===== src/rtl/score_keeper_if.sv =====
// rtl/score_keeper_if.sv - hit event handshake between judgement logic and score_keeper
interface score_keeper_if;
  logic       hit_valid;
  logic [1:0] hit_grade;
  logic       hit_ready;

  modport master (output hit_valid, output hit_grade, input hit_ready);
  modport slave  (input hit_valid, input hit_grade, output hit_ready);
endinterface


===== src/rtl/score_keeper.sv =====
// rtl/score_keeper.sv - digit-serial BCD score accumulator with combo count for the 7-seg display
// Optional macro SCORE_KEEPER_COMBO_BONUS_EN: +1 point on non-miss hits once combo reaches 10.
module score_keeper #(
  parameter logic [3:0] PT_GOOD    = 4'd1,
  parameter logic [3:0] PT_GREAT   = 4'd2,
  parameter logic [3:0] PT_PERFECT = 4'd3
) (
  input  logic                 clk,
  input  logic                 rst,
  input  logic                 clear,
  score_keeper_if.slave        hit,
  output logic [15:0]          num,
  output logic [7:0]           combo,
  output logic                 sat
);

  typedef enum logic {IDLE, ADD} state_t;

  state_t      state, state_next;
  logic [4:0]  remaining, remaining_next;
  logic [15:0] num_next, num_inc;
  logic [7:0]  combo_next, combo_inc;
  logic [4:0]  pts, bonus;
  logic        ready_q, accept;

  function automatic logic [15:0] bcd_inc16(input logic [15:0] v);
    logic [15:0] r;
    logic        c;
    r = v;
    c = 1'b1;
    for (int i = 0; i < 4; i++) begin
      if (c) begin
        if (v[4*i +: 4] == 4'd9) begin
          r[4*i +: 4] = 4'd0;
        end else begin
          r[4*i +: 4] = v[4*i +: 4] + 4'd1;
          c = 1'b0;
        end
      end
    end
    return r;
  endfunction

  assign hit.hit_ready = ready_q;
  assign accept        = hit.hit_valid && ready_q;
  assign num_inc       = bcd_inc16(num);

  // Combo saturates at 99 rather than wrapping.
  always_comb begin
    combo_inc = combo;
    if (combo != 8'h99) begin
      if (combo[3:0] == 4'd9) combo_inc = {combo[7:4] + 4'd1, 4'd0};
      else                    combo_inc = {combo[7:4], combo[3:0] + 4'd1};
    end
  end

  always_comb begin
    pts = 5'd0;
    case (hit.hit_grade)
      2'd1:    pts = {1'b0, PT_GOOD};
      2'd2:    pts = {1'b0, PT_GREAT};
      2'd3:    pts = {1'b0, PT_PERFECT};
      default: pts = 5'd0;
    endcase
`ifdef SCORE_KEEPER_COMBO_BONUS_EN
    bonus = (combo_inc[7:4] != 4'd0) ? 5'd1 : 5'd0;
`else
    bonus = 5'd0;
`endif
  end

  always_comb begin
    state_next     = state;
    remaining_next = remaining;
    num_next       = num;
    combo_next     = combo;
    if (clear) begin
      state_next     = IDLE;
      remaining_next = 5'd0;
      num_next       = 16'h0000;
      combo_next     = 8'h00;
    end else begin
      case (state)
        IDLE: begin
          if (accept) begin
            if (hit.hit_grade == 2'd0) begin
              combo_next = 8'h00;
            end else begin
              combo_next     = combo_inc;
              remaining_next = pts + bonus;
              state_next     = ADD;
            end
          end
        end
        ADD: begin
          // At 9999 the step still consumes a cycle so ADD length stays fixed.
          if (num != 16'h9999) num_next = num_inc;
          remaining_next = remaining - 5'd1;
          if (remaining == 5'd1) state_next = IDLE;
        end
        default: state_next = IDLE;
      endcase
    end
  end

  always_ff @(posedge clk or posedge rst) begin
    if (rst) state <= IDLE;
    else     state <= state_next;
  end

  always_ff @(posedge clk or posedge rst) begin
    if (rst) begin
      remaining <= 5'd0;
      num       <= 16'h0000;
      combo     <= 8'h00;
      sat       <= 1'b0;
      ready_q   <= 1'b1;
    end else begin
      remaining <= remaining_next;
      num       <= num_next;
      combo     <= combo_next;
      sat       <= (num_next == 16'h9999);
      ready_q   <= (state_next == IDLE);
    end
  end

endmodule


===== src/flat_wrapper.sv =====
// flat-port wrapper written by rule: the top's interface ports become plain ports
module score_keeper_flat 
#(
  parameter logic [3:0] PT_GOOD    = 4'd1,
  parameter logic [3:0] PT_GREAT   = 4'd2,
  parameter logic [3:0] PT_PERFECT = 4'd3
)
  (clk, rst, clear, num, combo, sat, hit_hit_valid, hit_hit_grade, hit_hit_ready);
  score_keeper_if hit_i ();
  input  logic clk;
  input  logic rst;
  input  logic clear;
  output logic [15:0] num;
  output logic [7:0] combo;
  output logic sat;
  input wire logic [$bits(hit_i.hit_valid)-1:0] hit_hit_valid;
  input wire logic [$bits(hit_i.hit_grade)-1:0] hit_hit_grade;
  output wire logic [$bits(hit_i.hit_ready)-1:0] hit_hit_ready;
  assign hit_i.hit_valid = hit_hit_valid;
  assign hit_i.hit_grade = hit_hit_grade;
  assign hit_hit_ready = hit_i.hit_ready;
  score_keeper #(.PT_GOOD(PT_GOOD), .PT_GREAT(PT_GREAT), .PT_PERFECT(PT_PERFECT)) u_core (.clk(clk), .rst(rst), .clear(clear), .hit(hit_i), .num(num), .combo(combo), .sat(sat));
endmodule

===== config.mk =====
export PLATFORM = asap7
export DESIGN_NAME = score_keeper_flat
export DESIGN_NICKNAME = d
export VERILOG_FILES = /design/src/rtl/score_keeper_if.sv /design/src/rtl/score_keeper.sv /design/src/flat_wrapper.sv
export SDC_FILE = /design/constraint.sdc
export NUM_CORES = 1
export LEC_CHECK = 0
export BUFFER_PORTS_ARGS = -buffer_cell BUFx2_ASAP7_75t_R
export CAP_MARGIN = 20
export CORE_MARGIN = 1.2
export CORE_UTILIZATION = 57
export CORNER = WC
export DETAILED_ROUTE_END_ITERATION = 8
export PLACE_DENSITY_LB_ADDON = 0.05
export RECOVER_POWER = 25
export SYNTH_ARGS = -nofsm -noshare
export SYNTH_HDL_FRONTEND = slang
export SYNTH_SLANG_ARGS = --single-unit

===== constraint.sdc =====
# times in ps, capacitances in fF
create_clock -name clk -period 660 [get_ports clk]
set_input_delay 99 -clock clk [delete_from_list [all_inputs] [get_ports clk]]
set_output_delay 99 -clock clk [all_outputs]
set_load 3 [all_outputs]

Word-level counts from Yosys, hierarchy flattened
Index checks and enable logic that the tools add are counted.

Flip-flop bits (word level): 32. Input port bits: 6. Output and inout port bits: 26. Logic and storage cells: 70.

$add $sub $neg: 7. Equal/unequal tests: 15. Mux-type cells: 31. Bitwise operators: 2. Reductions and logical operators: 8.

Operators with widths (number): $mux W16 (3); $mux W8 (6); $mux W4 (7); $add A4 B1 Y4 const B (6); $eq A4 B4 Y1 const B (5); $eq A16 B16 Y1 const B (1); $ne A16 B16 Y1 const B (1); $mux W5 (3); $pmux W5 S2 (1); $mux W1 (9); $ne A8 B8 Y1 const B (1); $pmux W2 S3 (1); $reduce_bool A3 Y1 (2); $eq A5 B1 Y1 const B (1); $sub A5 B1 Y5 const B (1); $eq A2 B2 Y1 const B (2); $reduce_and A4 Y1 (1); $ne A3 B2 Y1 const B (1); $ne A3 B3 Y1 const B (1); $reduce_and A3 Y1 (1); $eq A2 B1 Y1 const B (1); $logic_not A2 Y1 (1); $ne A2 B2 Y1 const B (1); $not A1 Y1 (2); 4 further kinds (4).

Logic depth before layout (Yosys ltp)
Gate-level depths: netlist (run 1).

Depth after elaboration: 9. Gate-level depth with buffers: 9. Gate-level depth less buffers: 7.

Least setup slack after synthesis (run 1)
Ideal clock, no wire load.

Kind: register to register. Start point: register u_core.num[4]. End point: register u_core.sat. Setup time: 36.0 ps. Arrival: 515.1 ps. Data required time: 624.0 ps. Setup slack: 109.0 ps. Stages on the path, launching flop included: 10. Path buffers: 2. Clock period less this slack: 551.0 ps. Path through: DFFASRHQNx1 > INVx5 > AND4x1 > BUFx6f > AND4x1 > OA211x2 > BUFx6f > AND5x1 > AND5x1 > AND4x2.

Elaborated cells between the ends (all ways): 14. Classes of those cells: 1 x add/sub; 3 x eq/ne; 10 x mux.

RTL lines: from (decl) (line score_keeper.sv:12) `output logic [15:0] num,`; from (signal assigned) (line score_keeper.sv:120) `num <= num_next;`; $ne A16 B16 Y1 (line score_keeper.sv:97) `if (num != 16'h9999) num_next = num_inc;`; $mux W16 (line score_keeper.sv:97); $mux W16 (line score_keeper.sv:83) `case (state)`; $mux W16 (line score_keeper.sv:77) `if (clear) begin`; net u_core.num_next[0] (line score_keeper.sv:21) `logic [15:0] num_next, num_inc;`; $eq A16 B16 Y1 (line score_keeper.sv:122) `sat <= (num_next == 16'h9999);`; to (signal assigned) (line score_keeper.sv:122); to (decl) (line score_keeper.sv:14) `output logic sat`.

The timed path passes the listed nets, and every way through them passes these cells. A chain may end at the register's enable or synchronous reset.

Worst setup path after layout (run 1)
Start point: register u_core.num[4]. End point: register u_core.sat.

Cells in the longest elaborated chain, start to end: 9. Elaborated cells between the ends (all ways): 14. Classes of those cells: 1 x add/sub; 3 x eq/ne; 10 x mux.

RTL lines: $eq A4 B4 Y1 (line score_keeper.sv:33) `if (v[4*i +: 4] == 4'd9) begin`; $mux W1 (line score_keeper.sv:33); $mux W1 (2 in a row) (line score_keeper.sv:32) `if (c) begin`; $mux W4 (line score_keeper.sv:32); $mux W16 (line score_keeper.sv:97); $mux W16 * (line score_keeper.sv:83); $mux W16 * (line score_keeper.sv:77); $eq A16 B16 Y1 * (line score_keeper.sv:122).

Mark *: on every way between the ends. The rest lies on a longest branch, timed or not.

==> results of run 1 <==
[worst paths after layout]
| path | start | to | cells after the start | slack (ps) |
|---|---|---|---|---|
| min in group asynchronous | rst | u_core.combo[0] | 2 | 130 |
| max in group asynchronous | rst | u_core.hit.hit_ready | 2 | 375 |
| worst max-delay path | u_core.num[4] | u_core.sat | 7 | 100 |
| worst min register to register | u_core.combo[7] | u_core.combo[7] | 1 | 88 |
| worst max register to register | u_core.num[4] | u_core.sat | 7 | 100 |
| worst min-delay path | hit_hit_grade[1] | u_core.remaining[1] | 3 | 74 |
[kinds of logic after synthesis]
logic type | share of synthesized area
AO/OA/AOI/OAI | 0.228
XOR/XNOR | 0.0264
buffers and inverters | 0.0872
flip-flops | 0.399
other | 0.00144
AND/OR/NAND/NOR | 0.259
[metrics by stage]
stage,cells,utilization
after floorplan,261,-
after global placement,338,0.687
after detailed placement,338,0.687
after CTS,346,0.706
after global routing,346,0.706
final,346,0.706
[cell usage after synthesis]
| cell | instances |
|---|---|
| XNOR2x2 | 4 |
| AO22x1 | 1 |
| NAND2x1 | 13 |
| AND2x2 | 7 |
| BUFx4f | 1 |
| OR2x2 | 7 |
| AND4x1 | 9 |
| INVx4 | 1 |
| NOR2x1 | 7 |
| INVx2 | 6 |
| OR3x1 | 11 |
| OR5x2 | 1 |
| AND3x1 | 11 |
| OA31x2 | 2 |
| AND5x1 | 2 |
| AO21x1 | 23 |
| OA211x2 | 7 |
| BUFx2 | 3 |
| OR4x1 | 7 |
| OAI22x1 | 4 |
| XOR2x2 | 1 |
| AND4x2 | 3 |
| BUFx3 | 2 |
| AO221x1 | 1 |
| AO32x1 | 2 |
| OAI21x1 | 6 |
| DFFASRHQNx1 | 32 |
| OA21x2 | 12 |
| INVx5 | 1 |
| TIEHIx1 | 1 |
| OR5x1 | 4 |
| BUFx6f | 2 |
| AOI21x1 | 4 |
| AOI211x1 | 1 |
| NOR3x1 | 1 |
| INVx1 | 30 |
[per-layer routing]
layer	vias to the layer above	wire length [um]
M3	159	309
M1	902	-
M6	0	0
M4	26	61
M2	1276	207
M5	0	18
M7	-	0
[registers in the layout, summed over array words and instances, names as in the netlist]
signal and cells:
u_core.combo 8, u_core.hit.hit_ready 1, u_core.num 16, u_core.remaining 5, u_core.sat 1, u_core.state 1
[power by group through the flow]
stage | Clock [mW] | Combinational [mW] | Sequential (mW)
floorplan | 0 | 0.0199 | 0.0360
global placement | 0 | 0.0229 | 0.0366
detailed placement | 0 | 0.0230 | 0.0366
CTS | 0.0357 | 0.0230 | 0.0357
global route | 0.0369 | 0.0244 | 0.0361
finish | 0.0354 | 0.0231 | 0.0358
[worst register-to-register path, stage by stage, from the launching register on]
cell and delay, ps:
DFFASRHQNx1 140, INVx5 23, AND4x1 84, AND4x1 68, OA211x2 45, AND5x1 61, AND5x1 62, AND4x2 52
[layout make-up]
cell class                      instances  share of cell area
Sequential cell                        32               0.338
Tap cell                               52              0.0423
Tie cell                               32              0.0390
Inverter                               38              0.0516
Clock buffer                            8              0.0264
Timing Repair Buffer                   33              0.0671
Multi-Input combinational cell        151               0.435
[cells in the final DEF, fill, tap and decap left out, types with 2 or more instances in the layout]
cell / n
AND2x2: 7
AND3x1: 11
AND4x1: 9
AND4x2: 3
AND5x1: 2
AO21x1: 23
AO32x1: 2
AOI21x1: 4
BUFx10: 2
BUFx2: 38
DFFASRHQNx1: 32
INVx1: 30
INVx2: 6
NAND2x1: 13
NOR2x1: 7
OA211x2: 7
OA21x2: 12
OA31x2: 2
OAI21x1: 6
OAI22x1: 4
OR2x2: 7
OR3x1: 11
OR4x1: 7
OR5x1: 4
TIEHIx1: 32
XNOR2x2: 4
==> results.ini, run 1 <==
[synth]
yosysUniqueCellTypes=36
synth_area_leaders=DFFASRHQNx1 40%, AO21x1 6.6%, INVx1 4.3%, OA21x2 4.0%, NAND2x1 3.7%
synthCells=230
synth_largest_area_cell=DFFASRHQNx1
avgSynthCellArea_um2=0.132
ys_seq_elements=32
synth_seq_area_share=0.399
synth_top_area_share=0.399
synth_warnings=1
synthesis.area_um2=30.4

[die]
die_w_um=9.71
num_rows=26
start_util=0.599
core_area_um2=50.8
die_area_um2=94.2
num_io_pins=32
die_height_um=9.71

[global_routing]
grt_pass1_wl_um=997
grt_max_degree=33
use_m3=0.161
grt_overflow=0
use_m4=0.0302
grt_most_used_layer=M2
grtUsageTotal=0.0796
globalRoutem2Util=0.171
grt_pass1_vias=2187

[timing]
holdWs_ps=73.8
setup_ws_ps=100
timing.fmax_mhz=1790
fin_setup_tns_ps=0
slew_violations=33
fin_skew_ps=7.76
hold_viol=0
relSlewSlack=-0.298
worst_pin_slew_ps=415
period_share=0.848
fin_crit_ps=560
rsz0062_at_grt=false
setup_violations=0

[clocking]
clock_latency_ps=77
path_clk_slew_ps=48
holdBufCountCts=0
htreeDepth=2
cts_tree=built
post_cts_resized=0
clockBufferDepth=2
cts_buffers=5
cts_root_buf=BUFx2
cts_sinks=32
post_cts.repair.setup_buffers=0

[placed_design]
hpwl_um=461
place_ws_ps=110
place_congestion=0.557
dpl_cell_area_um2=34.9
numPortBuffers=31

[power]
comb_power_share=0.245
ir_worst_vdd_mv=1.00
seqPwrFrac=0.380
switching_share=0.345
clkPwrFrac=0.375
switchingPower_mw=0.0325
internal_power_mw=0.0613
total_power_mw=0.0943
power_density_nw_per_um2=2630
p_leak_nw=391

[critical_path]
crit_arrival_ps=611
critPathKind=flip-flop to flip-flop
setup.worst_path.end_class=flip-flop
worst_path_largest_cell_delay_ps=140
cp_max_fo=8
cp.required_ps=712
critPathBufInv=1
startpoint_type=flip-flop
path_cells=INVx5, AND4x1, AND4x1, OA211x2, AND5x1, AND5x1, AND4x2
crit_slowest_cell=DFFASRHQNx1
cp_top_family=simple AND/OR/NAND/NOR gates

[routing]
num_vias=2363
vias_per_cell=6.83
drt_first_pass_iters=4
drt-total-wl_um=595
wire_per_inst_um=1.72
ant_nets=0
drc=0
drtIter0Drc=73

[run]
maxCapViolCount=0

[cells_and_area]
n_antenna_cell=0
area_delta_synth_final_pct=17.8
drive_above_1_share=0.316
nets=299
multi_input_area_um2=15.6
final_area_um2=35.9
fill_cells=289
register_area_um2=12.1

[run_status]
status=finished with violations
violations=max-slew violations

[worst_hold_path]
hp-class=input pin to flip-flop

No activity file was read; power rests on OpenSTA's default activity.
==> inputs of run 2 (changes only) <==
CORE_UTILIZATION = 52   (was 57)
clock period = 485 ps   (was 660 ps; I/O delays follow)
==> run 2 against run 1 <==
Net effect:
- worst hold slack worse by 24 ps
- power up 29%
- via count up 8.8%
- die area up 7.2%
- the run ends with max-slew violations, negative setup slack unresolved
- cell count up 18%
- clock power up 4%
- highest routed layer unchanged
- final area up 13%
- critical endpoint unchanged
==> results.ini, run 2 (same netlist as run 1, synthesis figures left out) <==
[clocking]
cts_root_buf=BUFx2
cts_sinks=32  ; unchanged
cts_tree=built
cts_buffers=5  ; unchanged
clockBufferDepth=2  ; unchanged
htreeDepth=2  ; unchanged
path_clk_slew_ps=45  ; -3 ps
clock_latency_ps=76  ; about the same

[die]
die_w_um=10.0  ; +3.5%
start_util=0.552  ; -0.0469
num_io_pins=32  ; unchanged
num_rows=27  ; +3.8%
die_area_um2=101  ; +7.2%
core_area_um2=55.1  ; +8.5%
die_height_um=10.0  ; +3.5%

[timing]
timing.fmax_mhz=2000  ; +12%
hold_viol=0  ; unchanged
fin_setup_tns_ps=-15.4  ; -15.4 ps
worst_pin_slew_ps=422  ; +6.84 ps
setup_ws_ps=-15.4  ; -116 ps
setup_violations=1  ; +1
period_share=1.03  ; +0.184
slew_violations=33  ; unchanged
fin_crit_ps=500  ; -59.3 ps
rsz0062_at_grt=true
fin_skew_ps=8.15  ; +0.391 ps
relSlewSlack=-0.319  ; -0.0214

[power]
seqPwrFrac=0.390  ; +0.010
clkPwrFrac=0.302  ; -0.073
internal_power_mw=0.0769  ; +25%
switching_share=0.365  ; +0.0200
power_density_nw_per_um2=3000  ; +14%
comb_power_share=0.308  ; +0.063
ir_worst_vdd_mv=0.971  ; -3.3%
p_leak_nw=499  ; +27%
switchingPower_mw=0.0445  ; +37%

[routing]
wire_per_inst_um=1.58  ; -8.4%
drt_first_pass_iters=3  ; -1
ant_nets=0  ; unchanged
drc=0  ; unchanged
drt-total-wl_um=646  ; +8.6%
vias_per_cell=6.27  ; -8.1%
drtIter0Drc=39  ; -47%
num_vias=2572  ; +8.8%

[worst_hold_path]
hold_start=hit_hit_grade[1]
hp-class=input pin to flip-flop
hold_depth=3  ; unchanged
hold_end=u_core.remaining[1]

[critical_path]
crit_arrival_ps=550  ; -61 ps
rrSetupSlack_ps=-15  ; -116 ps
timing.rr.start=u_core.num[0]
r2r_end=u_core.sat
worst_path_most_repeated_cell=AND4x2
cp.required_ps=534  ; -177 ps
path_cells=BUFx3, INVx2, AND4x2, AND3x1, AO221x1, AND5x2, AND5x1, AND4x2
crit_slowest_cell=DFFASRHQNx1
critPathKind=flip-flop to flip-flop
setup.worst_path.end_class=flip-flop
crit_start=u_core.num[0]
startpoint_type=flip-flop
ff2ff_path_depth=8  ; +1
cp_max_fo=4  ; -4
worst_path_largest_cell_delay_ps=107  ; -32 ps

[cells_and_area]
layout_commonest_cell=BUFx2
top_register=u_core.num
fill_cells=327  ; +13%
drive_above_1_share=0.447  ; +0.130
layout_common_cells=91 x BUFx2, 32 x DFFASRHQNx1, 32 x TIEHIx1
area_delta_synth_final_pct=33.3
multi_input_area_um2=15.8  ; +1.3%
reg_top3=u_core.num x16, u_core.combo x8, u_core.remaining x5
n_antenna_cell=0  ; unchanged
largest_reg_flops=16  ; unchanged
register_area_um2=12.1  ; unchanged
nets=361  ; +21%

[placed_design]
hpwl_um=516  ; +12%
place_congestion=0.604  ; +8.4%
numPortBuffers=31  ; unchanged
place_ws_ps=-20.3  ; -131 ps

[run]
maxCapViolCount=0  ; unchanged

[run_status]
violations=max-slew violations, negative setup slack
status=finished with violations

[global_routing]
grt_max_degree=33  ; unchanged
grt_pass1_vias=2460  ; +12%
grtUsageTotal=0.0816  ; +0.00206
grt_most_used_layer=M3
use_m3=0.183  ; +0.0217
grt_overflow=0  ; unchanged
use_m4=0.0276  ; -0.00258
globalRoutem2Util=0.165  ; -0.00575
grt_pass1_wl_um=1070  ; +7.1%

[run 2: cell type report]
type / count / share of cell area
clock buffers: 8 / 0.0169
tie cells: 32 / 0.0345
well taps: 54 / 0.0388
inverters: 38 / 0.0460
repair buffers: 95 / 0.175
flip-flops and latches: 32 / 0.299
multi-input cells: 151 / 0.390
[run 2: what timing repair did]
action | 4_1_cts | 5_1_grt
gates resized for setup | 3 | 1
pin swaps | 8 | 0
hold buffers | 0 | 0
setup buffers | 4 | 0
endpoints found under the setup margin | 1 | 1
[run 2: worst max-delay path by stage]
stage               slack, ps          to  cells past startpoint
floorplan                 -44  u_core.sat                      9
global placement          -16  u_core.sat                      8
detailed placement        -20  u_core.sat                      8
CTS                       -15  u_core.sat                      8
global route              -27  u_core.sat                      8
finish                    -15  u_core.sat                      8
[run 2: critical path, delay by kind of cell (launching register included)]
family                 cells  cell delay [ps]
AOI/OAI and AO/OA          1               50
DFF                        1              107
and+or+nand+nor            5              265
buffers and inverters      2               53
[run 2: stage by stage]
stage	hold slack (ps)	area [um2]	utilization	std cells	power, mW
2_1_floorplan	83.7	32.0	-	261	0.0761
3_3_place_gp	87.6	39.5	0.717	398	0.0855
3_5_place_dp	88.4	39.5	0.717	398	0.0857
4_1_cts	42.9	40.5	0.736	410	0.123
5_1_grt	43.6	40.5	0.736	410	0.127
6_report	49.8	40.5	0.736	410	0.122
[run 2: routing by layer]
metal | part of all wire | routed length [um]
M5 | 0.022 | 14
M2 | 0.36 | 235
M6 | 0 | 0
M7 | 0 | 0
M4 | 0.087 | 56
M3 | 0.52 | 339
[run 2: power groups by stage]
stage	registers [mW]	clock network [mW]	logic [mW]
after floorplan	0.0490	0	0.0271
after global placement	0.0486	0	0.0369
after detailed placement	0.0486	0	0.0371
after CTS	0.0474	0.0377	0.0375
after global routing	0.0479	0.0396	0.0397
final	0.0475	0.0368	0.0375
==> inputs of run 3 (changes only) <==
PLACE_DENSITY = 0.79   (was unset)
PLACE_DENSITY_LB_ADDON = unset   (was 0.05)
==> run 3 against run 2 <==
Net effect:
- non-clock buffer count rose by 1
- core utilization rose by 0.079 points
- power up 0.32%
- via count up 4.7%
- the flow finishes with violations (negative setup slack)
- combinational power barely moved
- wire length up 4.3%
==> results.ini, run 3 (same netlist as run 1, synthesis figures left out) <==
[run_status]
status=finished with violations
violations=negative setup slack

[cells_and_area]
instances_no_fill=411  ; +0.24%
area_delta_synth_final_pct=33.4
n_antenna_cell=0  ; unchanged
largest_reg_flops=16  ; unchanged
top_register=u_core.num
layout_commonest_cell=BUFx2
reg_top3=u_core.num x16, u_core.combo x8, u_core.remaining x5
nets=362  ; +0.28%
register_area_um2=12.1  ; unchanged
final_area_um2=40.6  ; +0.11%
multi_input_area_um2=15.8  ; about the same
drive_above_1_share=0.451  ; +0.00435
layout_common_cells=95 x BUFx2, 32 x DFFASRHQNx1, 32 x TIEHIx1
fill_cells=280  ; -14%

[worst_hold_path]
hp-class=input pin to flip-flop

[routing]
num_vias=2692  ; +4.7%
drtIter0Drc=21  ; -46%
vias_per_cell=6.55  ; +4.4%
drt_first_pass_iters=4  ; +1
drc=0  ; unchanged
drt-total-wl_um=674  ; +4.3%
ant_nets=0  ; unchanged
wire_per_inst_um=1.64  ; +4.1%

[global_routing]
grt_pass1_vias=2556  ; +3.9%
grt_max_degree=19  ; -42%
grt_overflow=0  ; unchanged
grt_pass1_wl_um=1120  ; +5.0%
grtUsageTotal=0.0849  ; +0.00325

[critical_path]
cp.required_ps=537  ; +2 ps
critPathKind=flip-flop to flip-flop
setup.worst_path.end_class=flip-flop
rrSetupSlack_ps=-14  ; +2 ps
crit_arrival_ps=550  ; about the same
cp_max_fo=4  ; unchanged
startpoint_type=flip-flop

[placed_design]
place_congestion=0.632  ; +4.7%
dp_cells=396  ; -0.50%
hpwl_um=538  ; +4.3%
numPortBuffers=31  ; unchanged
place_ws_ps=-20.1  ; +0.186 ps
dpl_cell_area_um2=39.3  ; -0.44%

[timing]
fin_crit_ps=499  ; -1.72 ps
rsz0062_at_grt=true
setup_ws_ps=-13.7  ; +1.72 ps
relSlewSlack=0.260  ; +0.579
period_share=1.03  ; -0.00355
fin_skew_ps=8.47  ; +0.314 ps
timing.fmax_mhz=2010  ; +0.34%
slew_violations=0  ; -100%
setup_violations=1  ; unchanged
worst_pin_slew_ps=237  ; -185 ps
hold_viol=0  ; unchanged

[clocking]
clock_latency_ps=77  ; about the same
path_clk_slew_ps=49  ; +4 ps
cts_tree=built
cts_root_buf=BUFx2
cts_buffers=5  ; unchanged
htreeDepth=2  ; unchanged
cts_sinks=32  ; unchanged
clockBufferDepth=2  ; unchanged
holdBufCountCts=0  ; unchanged

[die]
num_io_pins=32  ; unchanged
die_height_um=10.0  ; unchanged
die_area_um2=101  ; unchanged
start_util=0.552  ; unchanged
num_rows=27  ; unchanged
die_w_um=10.0  ; unchanged
core_area_um2=55.1  ; unchanged

[power]
p_leak_nw=501  ; +0.40%
ir_worst_vdd_mv=1.19  ; +23%
power_density_nw_per_um2=3010  ; +0.21%

[run]
maxCapViolCount=0  ; unchanged

==> run 3: cell count changes in the layout (fill, tap and decap cells not counted) <==
| cell | previous run | this run |
|---|---|---|
| AND4x2 | 5 | 6 |
| AND4x1 | 7 | 6 |
| BUFx3 | 11 | 8 |
| BUFx2 | 91 | 95 |
==> run 3: worst max-delay path, stage by stage, from the launching register on <==
cell	delay (ps)
DFFASRHQNx1	100
BUFx3	41
INVx2	13
AND4x2	58
AND4x1	52
OA211x2	47
AND5x2	60
AND5x1	54
AND4x2	51
==> run 3: report_power, final <==
group	internal, mW	leakage [nW]	total, mW	switching (mW)
clock	0.0167	9.90	0.0370	0.0202
sequential	0.0428	61.2	0.0474	0.00458
combinational	0.0172	430	0.0378	0.0202
total	0.0767	501	0.122	0.0450
==> run 3: final timing paths <==
path,from,to,depth (start not counted)
setup / recovery,u_core.num[0],u_core.sat,8
hold / removal,clear,u_core.remaining[0],2
setup reg to reg,u_core.num[0],u_core.sat,8
hold reg to reg,u_core.combo[7],u_core.combo[7],1
max in group asynchronous,rst,u_core.num[11],3
min in group asynchronous,rst,u_core.combo[2],2
==> run 3: area by class of cell <==
class	count	area share
Clock buffer	8	0.0169
Inverter	38	0.0460
Multi-Input combinational cell	151	0.390
Sequential cell	32	0.299
Tap cell	54	0.0388
Tie cell	32	0.0345
Timing Repair Buffer	96	0.175
==> run 3: repair_timing <==
item,CTS,global route
pin swaps,5,1
gates cloned,0,0
setup endpoints to repair,1,1
setup buffers,6,1
resized for setup,4,1
==> run 3: stage by stage <==
| step | power, mW | util | setup TNS (ps) | hold slack [ps] |
|---|---|---|---|---|
| global route | 0.127 | 0.737 | -26.3 | 17.9 |
| detailed placement | 0.0851 | 0.713 | -20.1 | 87.5 |
| global placement | 0.0845 | 0.713 | -14.7 | 86.5 |
| finish | 0.122 | 0.737 | -13.7 | 18.9 |
| floorplan | 0.0761 | - | -44.1 | 83.7 |
| CTS | 0.122 | 0.735 | -12.1 | 14.9 |
==> run 3: metal layers <==
| layer | vias up | track usage | routed length [um] |
|---|---|---|---|
| M7 | - | 0 | 0 |
| M1 | 1028 | - | - |
| M6 | 0 | 0 | 0 |
| M3 | 173 | 0.188 | 359 |
| M2 | 1462 | 0.174 | 228 |
| M4 | 29 | 0.0244 | 67 |
| M5 | 0 | 0.0215 | 19 |
